File: config.mk
export PLATFORM = ihp-sg13g2
export DESIGN_NAME = iram_loader
export DESIGN_NICKNAME = d
export VERILOG_FILES = /design/src/rtl/loader_pkg.sv /design/src/rtl/word_packer.sv /design/src/rtl/iram_loader.sv
export SDC_FILE = /design/constraint.sdc
export NUM_CORES = 1
export LEC_CHECK = 0
export BUFFER_PORTS_ARGS = -buffer_cell sg13g2_buf_2
export CORE_MARGIN = 20
export CORE_UTILIZATION = 43
export CTS_BUF_LIST = sg13g2_buf_4
export CTS_CLUSTER_SIZE = 5
export DETAILED_ROUTE_END_ITERATION = 8
export PLACE_DENSITY = 0.59
export SKIP_LAST_GASP = 1
export SYNTH_ARGS = -nofsm -noshare
export SYNTH_HDL_FRONTEND = slang
export SYNTH_SLANG_ARGS = --single-unit
File: constraint.sdc
create_clock -name clk_i -period 3.7 [get_ports clk_i]
set_input_delay 1.11 -clock clk_i [delete_from_list [all_inputs] [get_ports clk_i]]
set_output_delay 1.11 -clock clk_i [all_outputs]
set_load 0.005 [all_outputs]
File: src/rtl/loader_pkg.sv
// Shared types and byte constants for the instruction RAM boot loader.
package loader_pkg;

    typedef enum logic [2:0] {
        S_IDLE,
        S_ADDR,
        S_LEN,
        S_DATA,
        S_RESP
    } state_t;

    localparam logic [7:0] CMD_LOAD = 8'h01;
    localparam logic [7:0] CMD_RUN  = 8'h02;
    localparam logic [7:0] CMD_HALT = 8'h03;

    localparam logic [7:0] ST_OK  = 8'h4F;
    localparam logic [7:0] ST_ERR = 8'h45;

endpackage

File: src/rtl/word_packer.sv
// Assembles little-endian bytes into RAM words and issues one write strobe per word.
module word_packer #(
    parameter int unsigned XLEN = 32
) (
    input  logic            clk_i,
    input  logic            rst_n_i,
    input  logic            clear_i,
    input  logic            byte_valid_i,
    input  logic [7:0]      byte_i,
    input  logic            last_i,
    input  logic [XLEN-1:0] addr_i,
    output logic            full_c,
    output logic            wr_en_o,
    output logic [XLEN-1:0] wr_addr_o,
    output logic [XLEN-1:0] wr_data_o,
    output logic [3:0]      wr_byte_en_o
);

    logic [1:0]      lane_q;
    logic [XLEN-1:0] data_q;
    logic [3:0]      be_q;
    logic [XLEN-1:0] data_nx;
    logic [3:0]      be_nx;
    logic            flush;

    logic            wr_en_q;
    logic [XLEN-1:0] wr_addr_q;
    logic [XLEN-1:0] wr_data_q;
    logic [3:0]      wr_be_q;

    assign full_c = (lane_q == 2'd3);
    assign flush  = byte_valid_i && (full_c || last_i);

    // Merge the incoming byte into its lane
    always_comb begin
        data_nx = data_q;
        be_nx   = be_q;
        data_nx[8*lane_q +: 8] = byte_i;
        be_nx[lane_q]          = 1'b1;
    end

    // Lane accumulation and registered write port
    always_ff @(posedge clk_i) begin
        if (!rst_n_i) begin
            lane_q    <= '0;
            data_q    <= '0;
            be_q      <= '0;
            wr_en_q   <= 1'b0;
            wr_addr_q <= '0;
            wr_data_q <= '0;
            wr_be_q   <= '0;
        end else begin
            wr_en_q <= 1'b0;
            if (clear_i) begin
                lane_q <= '0;
                data_q <= '0;
                be_q   <= '0;
            end else if (flush) begin
                wr_en_q   <= 1'b1;
                wr_addr_q <= addr_i;
                wr_data_q <= data_nx;
                wr_be_q   <= be_nx;
                lane_q    <= '0;
                data_q    <= '0;
                be_q      <= '0;
            end else if (byte_valid_i) begin
                lane_q <= lane_q + 2'd1;
                data_q <= data_nx;
                be_q   <= be_nx;
            end
        end
    end

    assign wr_en_o      = wr_en_q;
    assign wr_addr_o    = wr_addr_q;
    assign wr_data_o    = wr_data_q;
    assign wr_byte_en_o = wr_be_q;

endmodule

File: src/rtl/iram_loader.sv
// Boot-time loader: decodes UART command frames, fills instruction RAM, controls core reset.
module iram_loader
    import loader_pkg::*;
#(
    parameter int unsigned XLEN     = 32,
    parameter int unsigned IRAM_AW  = 14,
    parameter int unsigned TIMEOUT  = 1000000,
    parameter int unsigned BOOT_RUN = 0
) (
    input  logic            clk_i,
    input  logic            rst_n_i,
    input  logic [7:0]      rx_data_i,
    input  logic            rx_valid_i,
    output logic [7:0]      tx_data_o,
    output logic            tx_valid_o,
    input  logic            tx_ready_i,
    output logic            iram_wr_en_o,
    output logic [XLEN-1:0] iram_wr_addr_o,
    output logic [XLEN-1:0] iram_wr_data_o,
    output logic [3:0]      iram_wr_byte_en_o,
    output logic            cpu_rst_n_o,
    output logic            busy_o
);

    localparam int unsigned TMO_W = $clog2(TIMEOUT + 1);
    localparam int unsigned EW    = XLEN + 1;
    localparam logic [EW-1:0] IRAM_BYTES = EW'(1) << IRAM_AW;

    state_t            state_q, state_d;
    logic [1:0]        cnt_q, cnt_d;
    logic [XLEN-1:0]   addr_q, addr_d;
    logic [XLEN-1:0]   len_q, len_d;
    logic [XLEN-1:0]   rem_q, rem_d;
    logic [TMO_W-1:0]  tmo_q, tmo_d;
    logic [7:0]        tx_data_q, tx_data_d;
    logic              tx_valid_q, tx_valid_d;
    logic              cpu_rst_n_q, cpu_rst_n_d;
    logic              busy_q, busy_d;

    logic              pk_valid;
    logic              pk_last;
    logic              pk_clear;
    logic              pk_full_c;
    logic              tmo_hit;
    logic [XLEN-1:0]   len_full;

    assign tmo_hit  = (tmo_q == TMO_W'(TIMEOUT - 1));
    assign len_full = {rx_data_i, len_q[XLEN-1:8]};

    // State and datapath registers
    always_ff @(posedge clk_i) begin
        if (!rst_n_i) begin
            state_q     <= S_IDLE;
            cnt_q       <= '0;
            addr_q      <= '0;
            len_q       <= '0;
            rem_q       <= '0;
            tmo_q       <= '0;
            tx_data_q   <= '0;
            tx_valid_q  <= 1'b0;
            cpu_rst_n_q <= (BOOT_RUN != 0);
            busy_q      <= 1'b0;
        end else begin
            state_q     <= state_d;
            cnt_q       <= cnt_d;
            addr_q      <= addr_d;
            len_q       <= len_d;
            rem_q       <= rem_d;
            tmo_q       <= tmo_d;
            tx_data_q   <= tx_data_d;
            tx_valid_q  <= tx_valid_d;
            cpu_rst_n_q <= cpu_rst_n_d;
            busy_q      <= busy_d;
        end
    end

    // Frame decode, length checks, timeout and response sequencing
    always_comb begin
        state_d     = state_q;
        cnt_d       = cnt_q;
        addr_d      = addr_q;
        len_d       = len_q;
        rem_d       = rem_q;
        tmo_d       = tmo_q;
        tx_data_d   = tx_data_q;
        cpu_rst_n_d = cpu_rst_n_q;
        pk_valid    = 1'b0;
        pk_last     = 1'b0;
        pk_clear    = 1'b0;

        case (state_q)
            S_IDLE: begin
                tmo_d = '0;
                cnt_d = '0;
                if (rx_valid_i) begin
                    case (rx_data_i)
                        CMD_LOAD: begin
                            cpu_rst_n_d = 1'b0;
                            pk_clear    = 1'b1;
                            state_d     = S_ADDR;
                        end
                        CMD_RUN: begin
                            cpu_rst_n_d = 1'b1;
                            tx_data_d   = ST_OK;
                            state_d     = S_RESP;
                        end
                        CMD_HALT: begin
                            cpu_rst_n_d = 1'b0;
                            tx_data_d   = ST_OK;
                            state_d     = S_RESP;
                        end
                        default: begin
                            tx_data_d = ST_ERR;
                            state_d   = S_RESP;
                        end
                    endcase
                end
            end

            S_ADDR: begin
                if (rx_valid_i) begin
                    addr_d = {rx_data_i, addr_q[XLEN-1:8]};
                    cnt_d  = cnt_q + 2'd1;
                    tmo_d  = '0;
                    if (cnt_q == 2'd3) begin
                        state_d = S_LEN;
                    end
                end else if (tmo_hit) begin
                    tx_data_d = ST_ERR;
                    state_d   = S_RESP;
                end else begin
                    tmo_d = tmo_q + TMO_W'(1);
                end
            end

            S_LEN: begin
                if (rx_valid_i) begin
                    len_d = len_full;
                    cnt_d = cnt_q + 2'd1;
                    tmo_d = '0;
                    if (cnt_q == 2'd3) begin
                        rem_d = len_full;
                        if (addr_q[1:0] != 2'b00) begin
                            tx_data_d = ST_ERR;
                            state_d   = S_RESP;
                        end else if ((EW'(addr_q) + EW'(len_full)) > IRAM_BYTES) begin
                            tx_data_d = ST_ERR;
                            state_d   = S_RESP;
                        end else if (len_full == '0) begin
                            tx_data_d = ST_OK;
                            state_d   = S_RESP;
                        end else begin
                            state_d = S_DATA;
                        end
                    end
                end else if (tmo_hit) begin
                    tx_data_d = ST_ERR;
                    state_d   = S_RESP;
                end else begin
                    tmo_d = tmo_q + TMO_W'(1);
                end
            end

            S_DATA: begin
                // rem_q reaches zero on the cycle the final strobe is on the port
                if (rem_q == '0) begin
                    tx_data_d = ST_OK;
                    state_d   = S_RESP;
                end else if (rx_valid_i) begin
                    pk_valid = 1'b1;
                    pk_last  = (rem_q == XLEN'(1));
                    rem_d    = rem_q - XLEN'(1);
                    tmo_d    = '0;
                    if (pk_full_c || pk_last) begin
                        addr_d = addr_q + XLEN'(4);
                    end
                end else if (tmo_hit) begin
                    pk_clear  = 1'b1;
                    tx_data_d = ST_ERR;
                    state_d   = S_RESP;
                end else begin
                    tmo_d = tmo_q + TMO_W'(1);
                end
            end

            S_RESP: begin
                if (tx_ready_i) begin
                    state_d = S_IDLE;
                end
            end

            default: state_d = S_IDLE;
        endcase

        tx_valid_d = (state_d == S_RESP);
        busy_d     = (state_d != S_IDLE);
    end

    word_packer #(
        .XLEN (XLEN)
    ) u_packer (
        .clk_i        (clk_i),
        .rst_n_i      (rst_n_i),
        .clear_i      (pk_clear),
        .byte_valid_i (pk_valid),
        .byte_i       (rx_data_i),
        .last_i       (pk_last),
        .addr_i       (addr_q),
        .full_c       (pk_full_c),
        .wr_en_o      (iram_wr_en_o),
        .wr_addr_o    (iram_wr_addr_o),
        .wr_data_o    (iram_wr_data_o),
        .wr_byte_en_o (iram_wr_byte_en_o)
    );

    assign tx_data_o   = tx_data_q;
    assign tx_valid_o  = tx_valid_q;
    assign cpu_rst_n_o = cpu_rst_n_q;
    assign busy_o      = busy_q;

endmodule

==> results of run 1 <==
-- layout make-up --
cell class	instances	area, sq um	share of cell area [%]
Inverter	48	261.3	0.8761
Multi-Input combinational cell	1432	13660	45.81
Tie cell	230	1669	5.597
Clock inverter	6	41.73	0.1399
Sequential cell	230	11270	37.78
Timing Repair Buffer	265	2092	7.015
Clock buffer	57	827.4	2.774
-- cells by family (layout without fill, tap and decap cells) --
family / after synthesis / in the layout
buffers and inverters: 287 / 376
xor gates and xnor gates: 58 / 58
DFF: 230 / 230
and+or+nand+nor: 850 / 850
muxes: 45 / 45
AOI/OAI and AO/OA: 479 / 479
other: 1 / 230
-- where the power goes --
group | switching [mW] | internal, mW
Combinational | 0.105 | 0.0321
Clock | 0.630 | 0.571
Sequential | 0.00239 | 3.36
-- path summary, 6_finish.rpt --
path                              startpoint      endpoint  slack (ps)  depth (start not counted)
worst max-delay path            rx_data_i[1]  tx_data_o[4]         800                         13
worst min-delay path            tx_data_o[5]  tx_data_o[5]         280                          1
worst max register to register     addr_q[2]  tx_data_o[4]         870                         13
worst min register to register  tx_data_o[5]  tx_data_o[5]         280                          1
-- critical path, cell delays in order --
cell and delay [ps]:
sg13g2_buf_2 80, sg13g2_or2_1 160, sg13g2_a21o_1 180, sg13g2_a221oi_1 240
sg13g2_nor2_1 70, sg13g2_a221oi_1 190, sg13g2_nand2_1 90, sg13g2_nor4_1 130
sg13g2_nand4_1 180, sg13g2_nor4_2 320, sg13g2_o21ai_1 160, sg13g2_nand2b_2 120
sg13g2_and3_1 140
-- cells in the final DEF, fill, tap and decap left out, types with 4 or more instances in the layout --
cell type and count:
sg13g2_nand2_1 223, sg13g2_mux2_1 45, sg13g2_or3_1 10, sg13g2_nor4_2 4
sg13g2_nand3b_1 7, sg13g2_tiehi 230, sg13g2_a21o_1 29, sg13g2_and3_1 13
sg13g2_buf_2 93, sg13g2_buf_4 57, sg13g2_nand4_1 23, sg13g2_buf_1 172
sg13g2_nor4_1 24, sg13g2_nor3_2 4, sg13g2_nor3_1 39, sg13g2_a221oi_1 25
sg13g2_o21ai_1 133, sg13g2_a22oi_1 81, sg13g2_or4_1 7, sg13g2_nor2b_1 52
sg13g2_nand3_1 42, sg13g2_nor2_1 248, sg13g2_dfrbpq_1 230, sg13g2_nand2b_1 29
sg13g2_inv_1 51, sg13g2_a21oi_1 210, sg13g2_xor2_1 31, sg13g2_or2_1 33
sg13g2_and2_1 71, sg13g2_and4_1 14, sg13g2_xnor2_1 27
-- sequential cells by signal, summed over array words and instances (netlist names) --
name and count:
u_packer.wr_en_o 1, tmo_q 20, rem_q 32, u_packer.wr_data_o 32
cnt_q 2, u_packer.lane_q 2, addr_q 32, len_q 24
u_packer.data_q 32, busy_o 1, u_packer.wr_addr_o 32, tx_data_o 8
u_packer.be_q 4, cpu_rst_n_o 1, u_packer.wr_byte_en_o 4, state_q 3
-- layer usage --
| metal | part of all wire [%] | wire length [microns] | vias to the layer above |
|---|---|---|---|
| Metal5 | 0.072 | 44 | - |
| Metal4 | 3.0 | 1851 | 4 |
| Metal3 | 46 | 28110 | 299 |
| Metal2 | 51 | 31200 | 6275 |
| Metal1 | - | - | 7174 |
==> out/results.md, run 1 <==
* result of the run: complete, no violations
* Core ar.: 62,870 sq um
* vias in the first global route: 13,986
* peak ir drop on the vdd network: 2649 uV
* arrival time reported for the critical path endpoint: 3190 ps
* instance area at placement: 28,950 sq um
* number of vias after detailed routing: 13,752
* DR iter-0 viols: 816
* Tmin final: 2905 ps
* CTS root buffer: sg13g2_buf_4
* starting density of the core: 43.53%
* max cap viols: 0
* Synth Cell Area: 27,370 sq um
* global-route usage over all layers: 9.356%
* TAP cells: 0
* fraction of final layout cells sized beyond drive strength 1: 7.451%
* TNS Setup: 0 ps
* top cells by count, synth: sg13g2_nor2_1 (248), sg13g2_dfrbpq_1 (230), sg13g2_nand2_1 (223), sg13g2_a21oi_1 (210), sg13g2_buf_1 (142)
* measured slew at the worst slew-check pin: 644.5 ps
* final-report setup violation count: 0
* layout overhead on the synthesized area: 8.970%
* dominant combinational cell family by area after synthesis: simple AND/OR/NAND/NOR gates
* # H-tree levels: 3
* CP Max Fanout: 6
* cell accounting for the most synthesized area: sg13g2_dfrbpq_1
* synthesized-area fraction occupied by ao, oa, aoi and oai cells: 17.31%
* xor/xnor share of the synthesized area: 3.077%
* Worst Setup Path Type: input pin to flip-flop
* Post-Layout Inst Area: 29,820 sq um
* Layout Utilization: 47.43%
* fraction of Metal4 tracks used by global routing: 0.1061%
* total of fill cells in the finished design: 3,944
* standard-cell row count: 66
* number of synthesized register bits: 230
* largest net degree at the start of global routing: 9
* multiplexer share of the synthesized area: 2.984%
* number of antenna cells inserted: 0
* clock-pin transition on the worst setup and hold timing paths: 40 ps
* sinks on the clock net: 230
* RSZ-0062 raised after global routing: no
* routing usage on Metal2: 22.27%
* die height: 292.3 microns
* max-fanout violation count: 0
* achievable clock frequency: 344.2 MHz
* CTS tree: built
* synthesized-area fraction occupied by and/or/nand/nor cells: 26.55%
* detail-routed via count per cell: 6.063
* count leader, synth: sg13g2_nor2_1
* crit end category: flip-flop
* first-pass iteration count of the detailed router: 4
* least setup slack across all paths after layout: 795.0 ps
* sequential element share of the synthesized area: 41.18%
* number of CTS-inserted buffers: 57
* top area cells in the synthesized netlist: sg13g2_dfrbpq_1 (41%), sg13g2_a21oi_1 (7.0%), sg13g2_nor2_1 (6.6%)
* global-route wire length before repair: 94.54 mm
* final total power: 4.703 mW
* post-route antenna net violation count: 0
* remaining max-slew budget at the tightest pin: 74.30%
* final cell count without fillers: 2,268
* setup slack after placement: 434.4 ps
* number of setup buffers added after CTS: 0
* commonest register cell after synthesis: sg13g2_dfrbpq_1
* count of cells resized by post-cts repair: 0
* DIE AREA: 85,420 sq um
* Congestion Overflow GR: 0
* I/O pins: 92
* most utilized layer in the global route result: Metal2
* max-slew violation total from the final report: 0
* post-route worst hold slack: 282.3 ps
* latest clock arrival within the worst-skew pair: 420 ps
* final hold vios: 0
* routing usage on Metal3: 15.70%
* hold crit path type: flip-flop to flip-flop
* cell count after placement: 2,205
* data required time at the worst endpoint: 3990 ps
* layout net count: 2,276
* critical path startpoint category: input pin
* Distinct cells, synth: 36
* total of warnings raised by yosys: 1
* worst setup skew after layout: 30.23 ps
* Gate Count Post-Synth: 1,950
* number of I/O port buffers: 91
* average routed wire per standard cell: 26.99 microns
* Final period util: 78.51%
* DRC: 0
* leakage power total: 2132 nW
* power density cells: 157.7 nW/um^2
* post-synthesis area per instance: 14.03 sq um
* Total Routed Length: 61.21 mm
* antenna violations before repair: 0
* HPWL reported at the end of detailed placement: 48.35 mm
* area share of the leading cell type in the synthesized netlist: 41.18%
* chip width: 292.3 microns
* # hold bufs at CTS: 0
* Final GP Congestion: 0.5319
* number of buffers on the longest clock path: 3
Note: power is estimated with default switching activity, not from simulation.
==> inputs of run 2 (changes only) <==
Settings changed: ABC_AREA set to 1, PLACE_DENSITY 0.59 to 0.62.
Clock period 3.7 ns to 2.5 ns, I/O delays scaled along.
==> run 2 against run 1 <==
  * The run now ends with negative setup slack unresolved
  * Sequential cell count stayed put
  * First-iteration DRC count is 35% lower
  * Register-to-register slack worse by 1400 ps
  * Core utilization is 7.6 points higher
  * Sequential power is 49% higher
  * Synthesized cell count is 7.7% lower
  * Wire length is 12% lower
  * Non-clock buffer count is 254 higher
==> out/results.md, run 2 <==
* result of the run: finished, violations left
* violations in the final reports: negative setup slack
* cell accounting for the most synthesized area: sg13g2_dfrbpq_1
* sinks on the clock net: 230, unchanged
* HPWL reported at the end of detailed placement: 41.77 mm, -14%
* Total Routed Length: 54.16 mm, -12%
* final hold vios: 0, unchanged
* cell-internal power: 5.885 mW, +48%
* average routed wire per standard cell: 21.53 microns, -20%
* post-route antenna net violation count: 0, unchanged
* Final GP Congestion: 0.5070, -4.7%
* Metal4 WL: 2.086 mm, +13%
* RSZ-0062 raised after global routing: yes
* post-synthesis area per instance: 13.44 sq um, -4.2%
* hold crit path type: flip-flop to flip-flop
* standard-cell row count: 62, -6.1%
* final total power: 6.985 mW, +49%
* power share of the combinational group: 3.1%, +0.2 points
* critical path startpoint category: flip-flop
* Synth Cell Area: 24,180 sq um, -12%
* CP Max Fanout: 3, -3
* global-route wire length before repair: 86.36 mm, -8.7%
* Tmin final: 3051 ps
* peak ir drop on the vdd network: 3500 uV, +32%
* Sw Ratio: 15.72%, +0.043 points
* final-report setup violation count: 21, +21
* number of vias after detailed routing: 13,628, -0.90%
* arrival time reported for the critical path endpoint: 3300 ps, +110 ps
* vias in the first global route: 13,654, -2.4%
* largest net degree at the start of global routing: 9, unchanged
* number of synthesized register bits: 230, unchanged
* sequential element share of the synthesized area: 46.60%, +5.4 points
* top area cells in the synthesized netlist: sg13g2_dfrbpq_1 (47%), sg13g2_a21oi_1 (9.8%), sg13g2_o21ai_1 (7.9%)
* layout net count: 2,520, +11%
* commonest non-fill, non-tap cell in the layout: sg13g2_buf_1
* # H-tree levels: 3, unchanged
* DR iter-0 viols: 533, -35%
* detailed-routed wire length on Metal3: 23.37 mm, -17%
* power density cells: 228.8 nW/um^2, +45%
* total of warnings raised by yosys: 1, unchanged
* clock-pin transition on the worst setup and hold timing paths: 40 ps, about the same
* Distinct cells, synth: 30, -17%
* data required time at the worst endpoint: 2750 ps, -1240 ps
* slowest stage cell on the critical path: sg13g2_dfrbpq_2
* commonest register cell after synthesis: sg13g2_dfrbpq_1
* remaining max-slew budget at the tightest pin: 86.34%, +12 points
* max cap viols: 0, unchanged
* DIE AREA: 76,800 sq um, -10%
* chip width: 277.1 microns, -5.2%
* die height: 277.1 microns, -5.2%
* least setup slack across all paths after layout: -550.8 ps, -1346 ps
* fraction of final layout cells sized beyond drive strength 1: 14.27%, +6.8 points
* Metal2 layer wirelength in the final routing: 28.70 mm, -8.0%
* crit end category: flip-flop
* top cells by count, synth: sg13g2_a21oi_1 (260), sg13g2_inv_1 (236), sg13g2_nand2_1 (236), sg13g2_dfrbpq_1 (230), sg13g2_o21ai_1 (210)
* number of I/O port buffers: 91, unchanged
* Final period util: 122.0%
* CTS tree: built
* latest clock arrival within the worst-skew pair: 400 ps, -20 ps
* starting density of the core: 43.59%, +0.065 points
* leakage power total: 1649 nW, -23%
* max-fanout violation count: 0, unchanged
* Core ar.: 55,460 sq um, -12%
* first-pass iteration count of the detailed router: 5, +1
* Slowest Stage Delay on Critical Path: 200 ps, -120 ps
* worst setup skew after layout: 24.04 ps, -6.198 ps
* detail-routed via count per cell: 5.419, -11%
* post-route worst hold slack: 288.4 ps, +6.089 ps
* count leader, synth: sg13g2_a21oi_1
* Congestion Overflow GR: 0, unchanged
* measured slew at the worst slew-check pin: 342.5 ps, -301.9 ps
* number of CTS-inserted buffers: 57, unchanged
* P_sw: 1.098 mW, +49%
* area share of the leading cell type in the synthesized netlist: 46.60%, +5.4 points
* power share of the clock group: 25.5%, about the same
* I/O pins: 92, unchanged
* DRC: 0, unchanged
* Sequential Power Share: 71.4%, about the same
* CTS root buffer: sg13g2_buf_4
* global-route usage over all layers: 9.307%, -0.049 points
* leading cell types in the layout, fill and taps excluded: sg13g2_buf_1 (364), sg13g2_a21oi_1 (244), sg13g2_inv_1 (234)
* number of antenna cells inserted: 0, unchanged
* max-slew violation total from the final report: 0, unchanged
* layout overhead on the synthesized area: 26.30%
* TAP cells: 0, unchanged
* achievable clock frequency: 327.8 MHz
* Worst Setup Path Type: flip-flop to flip-flop
* Gate Count Post-Synth: 1,799, -7.7%
* number of buffers on the longest clock path: 3, unchanged
* antenna violations before repair: 0, unchanged
## run 2: cell count changes after synthesis, moves of 50 or more
cell / change
sg13g2_o21ai_1: +77
sg13g2_inv_1: +188
sg13g2_buf_1: -56
sg13g2_buf_2: -59
sg13g2_a22oi_1: -79
sg13g2_and2_1: -69
sg13g2_a21oi_1: +50
## run 2: per-stage QoR
stage	utilization (%)	cells	worst slack, ps	cell area (sq um)	TNS [ps]
after floorplan	-	2028	-269.8	25870	-1297
after global placement	51.42	2346	-368.1	28520	-4980
after detailed placement	51.42	2346	-415.3	28520	-5670
after CTS	54.80	2540	-362.4	30390	-7149
after global routing	55.06	2515	-843.8	30530	-16110
final	55.06	2515	-550.8	30530	-8562
## run 2: power by group through the flow
| stage | clock network (mW) | logic, mW | registers [mW] |
|---|---|---|---|
| 2_1_floorplan | 0 | 0.125 | 5.04 |
| 3_3_place_gp | 0 | 0.206 | 5.05 |
| 3_5_place_dp | 0 | 0.207 | 5.05 |
| 4_1_cts | 1.81 | 0.211 | 4.99 |
| 5_1_grt | 1.96 | 0.248 | 4.98 |
| 6_report | 1.78 | 0.218 | 4.99 |
## run 2: final cells by class
type                            instances  area, sq um
Clock buffer                           57        827.4
Sequential cell                       230        11280
Timing Repair Buffer                  519         4289
Inverter                              257         1455
Clock inverter                          9        50.80
Fill cell                            3372        24920
Tie cell                              230         1669
Multi-Input combinational cell       1213        10960
## run 2: per-layer routing
layer / part of all wire (%) / up-vias / track usage (%)
Metal5: 0.0018 / - / 0
Metal4: 3.9 / 2 / 0.4536
Metal3: 43 / 307 / 14.34
Metal2: 53 / 6052 / 23.43
Metal1: - / 7267 / -
## run 2: cells by family after synthesis
logic type	after synthesis	share of synthesized area, %
XOR/XNOR	27	1.621
buffers and inverters	355	9.156
flip-flops	230	46.60
other	1	0.03002
AND/OR/NAND/NOR	685	23.17
AO/OA/AOI/OAI	501	19.42
## run 2: repair_timing
action	in CTS	in global routing
pin swaps	9	33
cloned	0	0
setup buffers	129	30
resized for setup	21	83
hold buffers	0	0
setup endpoints to repair	19	200
## run 2: worst paths after layout
path / from / to / slack, ps / cells past startpoint
hold reg to reg: u_packer.wr_data_o[15] / u_packer.wr_data_o[15] / 290 / 2
hold / removal: u_packer.wr_data_o[15] / u_packer.wr_data_o[15] / 290 / 2
setup reg to reg: addr_q[2] / addr_q[31] / -550 / 51
setup / recovery: addr_q[2] / addr_q[31] / -550 / 51
## run 2: critical path, delay by kind of cell, from the launching register on
family / cells / cell delay, ps
flip-flops: 1 / 200
AO/OA/AOI/OAI: 2 / 150
AND/OR/NAND/NOR: 27 / 1670
buffers and inverters: 22 / 930
==> inputs of run 3 (changes only) <==
Settings changed: GPL_ROUTABILITY_DRIVEN set to 0, PLACE_DENSITY 0.62 to 0.59, TNS_END_PERCENT set to 20.
Clock period 2.5 ns to 3.81 ns, I/O delays scaled along.
==> run 3 against run 2 <==
  * The run now ends clean
  * Global-route usage shrank 0.58 points
  * First-iteration DRC count shrank 10%
  * Sequential share of layout area grew 3.7 points
  * Sequential power shrank 34%
  * Largest power group unchanged
==> out/results.md, run 3 (synthesis results as in run 2) <==
* clock-pin transition on the worst setup and hold timing paths: 40 ps, about the same
* Layout Utilization: 49.95%, -5.1 points
* Slowest Stage Delay on Critical Path: 220 ps, +20 ps
* final hold vios: 0, unchanged
* number of CTS-inserted buffers: 56, -1.8%
* worst setup skew after layout: 23.81 ps, -0.2231 ps
* Tmin final: 3336 ps, +285.5 ps
* max-fanout violation count: 0, unchanged
* final cell count without fillers: 2,212, -12%
* Reg2Reg Setup Slack: 470 ps, +1020 ps
* post-route antenna net violation count: 0, unchanged
* slowest stage cell on the critical path: sg13g2_dfrbpq_1
* detail-routed via count per cell: 5.638, +4.0%
* Total Routed Length: 51.22 mm, -5.4%
* Sw Ratio: 15.68%, -0.045 points
* max cap viols: 0, unchanged
* global-route wire length before repair: 80.55 mm, -6.7%
* antenna violations before repair: 0, unchanged
* Congestion Overflow GR: 0, unchanged
* Worst Setup Path Type: flip-flop to flip-flop
* power share of the clock group: 25.6%, about the same
* combined area of the multi-input logic cells: 10,690 sq um, -2.5%
* Sequential Power Share: 71.7%, +0.3 points
* starting density of the core: 43.59%, unchanged
* TAP cells: 0, unchanged
* crit end category: flip-flop
* hold crit path type: flip-flop to flip-flop
* HPWL reported at the end of detailed placement: 40.85 mm, -2.2%
* Metal2 layer wirelength in the final routing: 27.01 mm, -5.9%
* CTS root buffer: sg13g2_buf_4
* sinks on the clock net: 230, unchanged
* Final period util: 87.57%, -34 points
* number of setup buffers added after CTS: 0, -100%
* result of the run: complete, no violations
* data required time at the worst endpoint: 4060 ps, +1310 ps
* max-slew violation total from the final report: 0, unchanged
* RSZ-0062 raised after global routing: no
* final-report setup violation count: 0, -100%
* arrival time reported for the critical path endpoint: 3590 ps, +290 ps
* number of vias after detailed routing: 12,471, -8.5%
* cell count after placement: 2,150, -8.4%
* count of cells resized by post-cts repair: 0, -100%
* buffering stage count on the worst path with inverters included: 13, -41%
* power share of the combinational group: 2.7%, -0.4 points
* CP Max Fanout: 8, +5
* leakage power total: 1805 nW, +9.5%
* DR iter-0 viols: 478, -10%
* storage element area: 11,270 sq um, about the same
* I/O pins: 92, unchanged
* remaining max-slew budget at the tightest pin: 81.99%, -4.3 points
* vias in the first global route: 12,402, -9.2%
* detailed-routed wire length on Metal3: 22.73 mm, -2.8%
* cell type with the highest occurrence count on the critical path: sg13g2_nor2_1
* DRC: 0, unchanged
* leading cell types in the layout, fill and taps excluded: sg13g2_a21oi_1 (260), sg13g2_inv_1 (241), sg13g2_nand2_1 (236)
* number of antenna cells inserted: 0, unchanged
* layout overhead on the synthesized area: 14.58%
* latest clock arrival within the worst-skew pair: 400 ps, about the same
* achievable clock frequency: 299.7 MHz, -8.6%
* DIE AREA: 76,800 sq um, unchanged
* measured slew at the worst slew-check pin: 451.5 ps, +109.0 ps
* Metal4 WL: 1.481 mm, -29%
* # H-tree levels: 3, unchanged
* chip width: 277.1 microns, unchanged
* CTS tree: built
* die height: 277.1 microns, unchanged
* first-pass iteration count of the detailed router: 5, unchanged
* critical path's top delay family: simple AND/OR/NAND/NOR gates
* cell-internal power: 3.844 mW, -35%
* largest net degree at the start of global routing: 9, unchanged
* TNS Setup: 0 ps, +8562 ps
* fraction of final layout cells sized beyond drive strength 1: 10.17%, -4.1 points
* critical path startpoint category: flip-flop
* # hold bufs at CTS: 0, unchanged
* total of fill cells in the finished design: 3,409, +1.1%
* P_sw: 715.0 uW, -35%
* global-route usage over all layers: 8.727%, -0.58 points
* peak ir drop on the vdd network: 4392 uV, +25%
* average routed wire per standard cell: 23.16 microns, +7.5%
* layout net count: 2,220, -12%
* standard-cell row count: 62, unchanged
* commonest non-fill, non-tap cell in the layout: sg13g2_a21oi_1
* Core ar.: 55,460 sq um, unchanged
* post-route worst hold slack: 278.9 ps, -9.478 ps
* number of I/O port buffers: 91, unchanged
* number of buffers on the longest clock path: 3, unchanged
* power density cells: 164.6 nW/um^2, -28%
==> run 3: cell types whose count changed in the layout (fill, tap and decap cells not counted), moves of 11 or more <==
cell,change
sg13g2_buf_8,-13
sg13g2_nand2_2,-17
sg13g2_inv_2,-11
sg13g2_nor2_2,-13
sg13g2_nand2_1,+17
sg13g2_buf_2,-39
sg13g2_buf_1,-240
sg13g2_a21oi_2,-16
sg13g2_nor2_1,+13
sg13g2_a21oi_1,+16
==> run 3: through the flow <==
step | power, mW | setup WS [ps] | instance area (sq um)
4_1_cts | 4.570 | 539.1 | 27700
3_3_place_gp | 3.431 | 451.8 | 26840
3_5_place_dp | 3.432 | 362.9 | 26850
6_report | 4.561 | 473.7 | 27700
5_1_grt | 4.694 | 49.29 | 27700
2_1_floorplan | 3.392 | 808.5 | 25840
==> run 3: area by class of cell <==
cell class | count | share of cell area, %
Inverter | 257 | 5.187
Sequential cell | 230 | 40.67
Multi-Input combinational cell | 1213 | 38.58
Clock buffer | 57 | 2.987
Timing Repair Buffer | 220 | 6.445
Tie cell | 230 | 6.026
Clock inverter | 5 | 0.09824
==> run 3: metal layers <==
layer   track usage, %  vias up  part of all wire [%]
Metal1               -     6655                     -
Metal2           21.85     5581                    53
Metal3           13.87      235                    44
Metal4        0.005600        0                   2.9
Metal5               0        -                     0
==> run 3: worst reg2reg max path, delay by kind of cell, from the launching register on <==
family | cells | stage delay (ps)
buf+inv | 13 | 1370
flops | 1 | 220
compound gates | 2 | 180
simple gates | 16 | 1450
==> run 3: final timing paths <==
path	from	endpoint	cells after the start
min reg2reg	tx_data_o[7]	tx_data_o[7]	2
max reg2reg	rem_q[0]	u_packer.wr_data_o[31]	31
max	rem_q[0]	u_packer.wr_data_o[31]	31
min	tx_data_o[7]	tx_data_o[7]	2
==> run 3: power by group through the flow <==
stage	Clock [mW]	Combinational (mW)	Sequential (mW)
after floorplan	0	0.0817	3.31
after global placement	0	0.119	3.31
after detailed placement	0	0.120	3.31
after CTS	1.18	0.120	3.27
after global routing	1.28	0.141	3.27
final	1.17	0.123	3.27
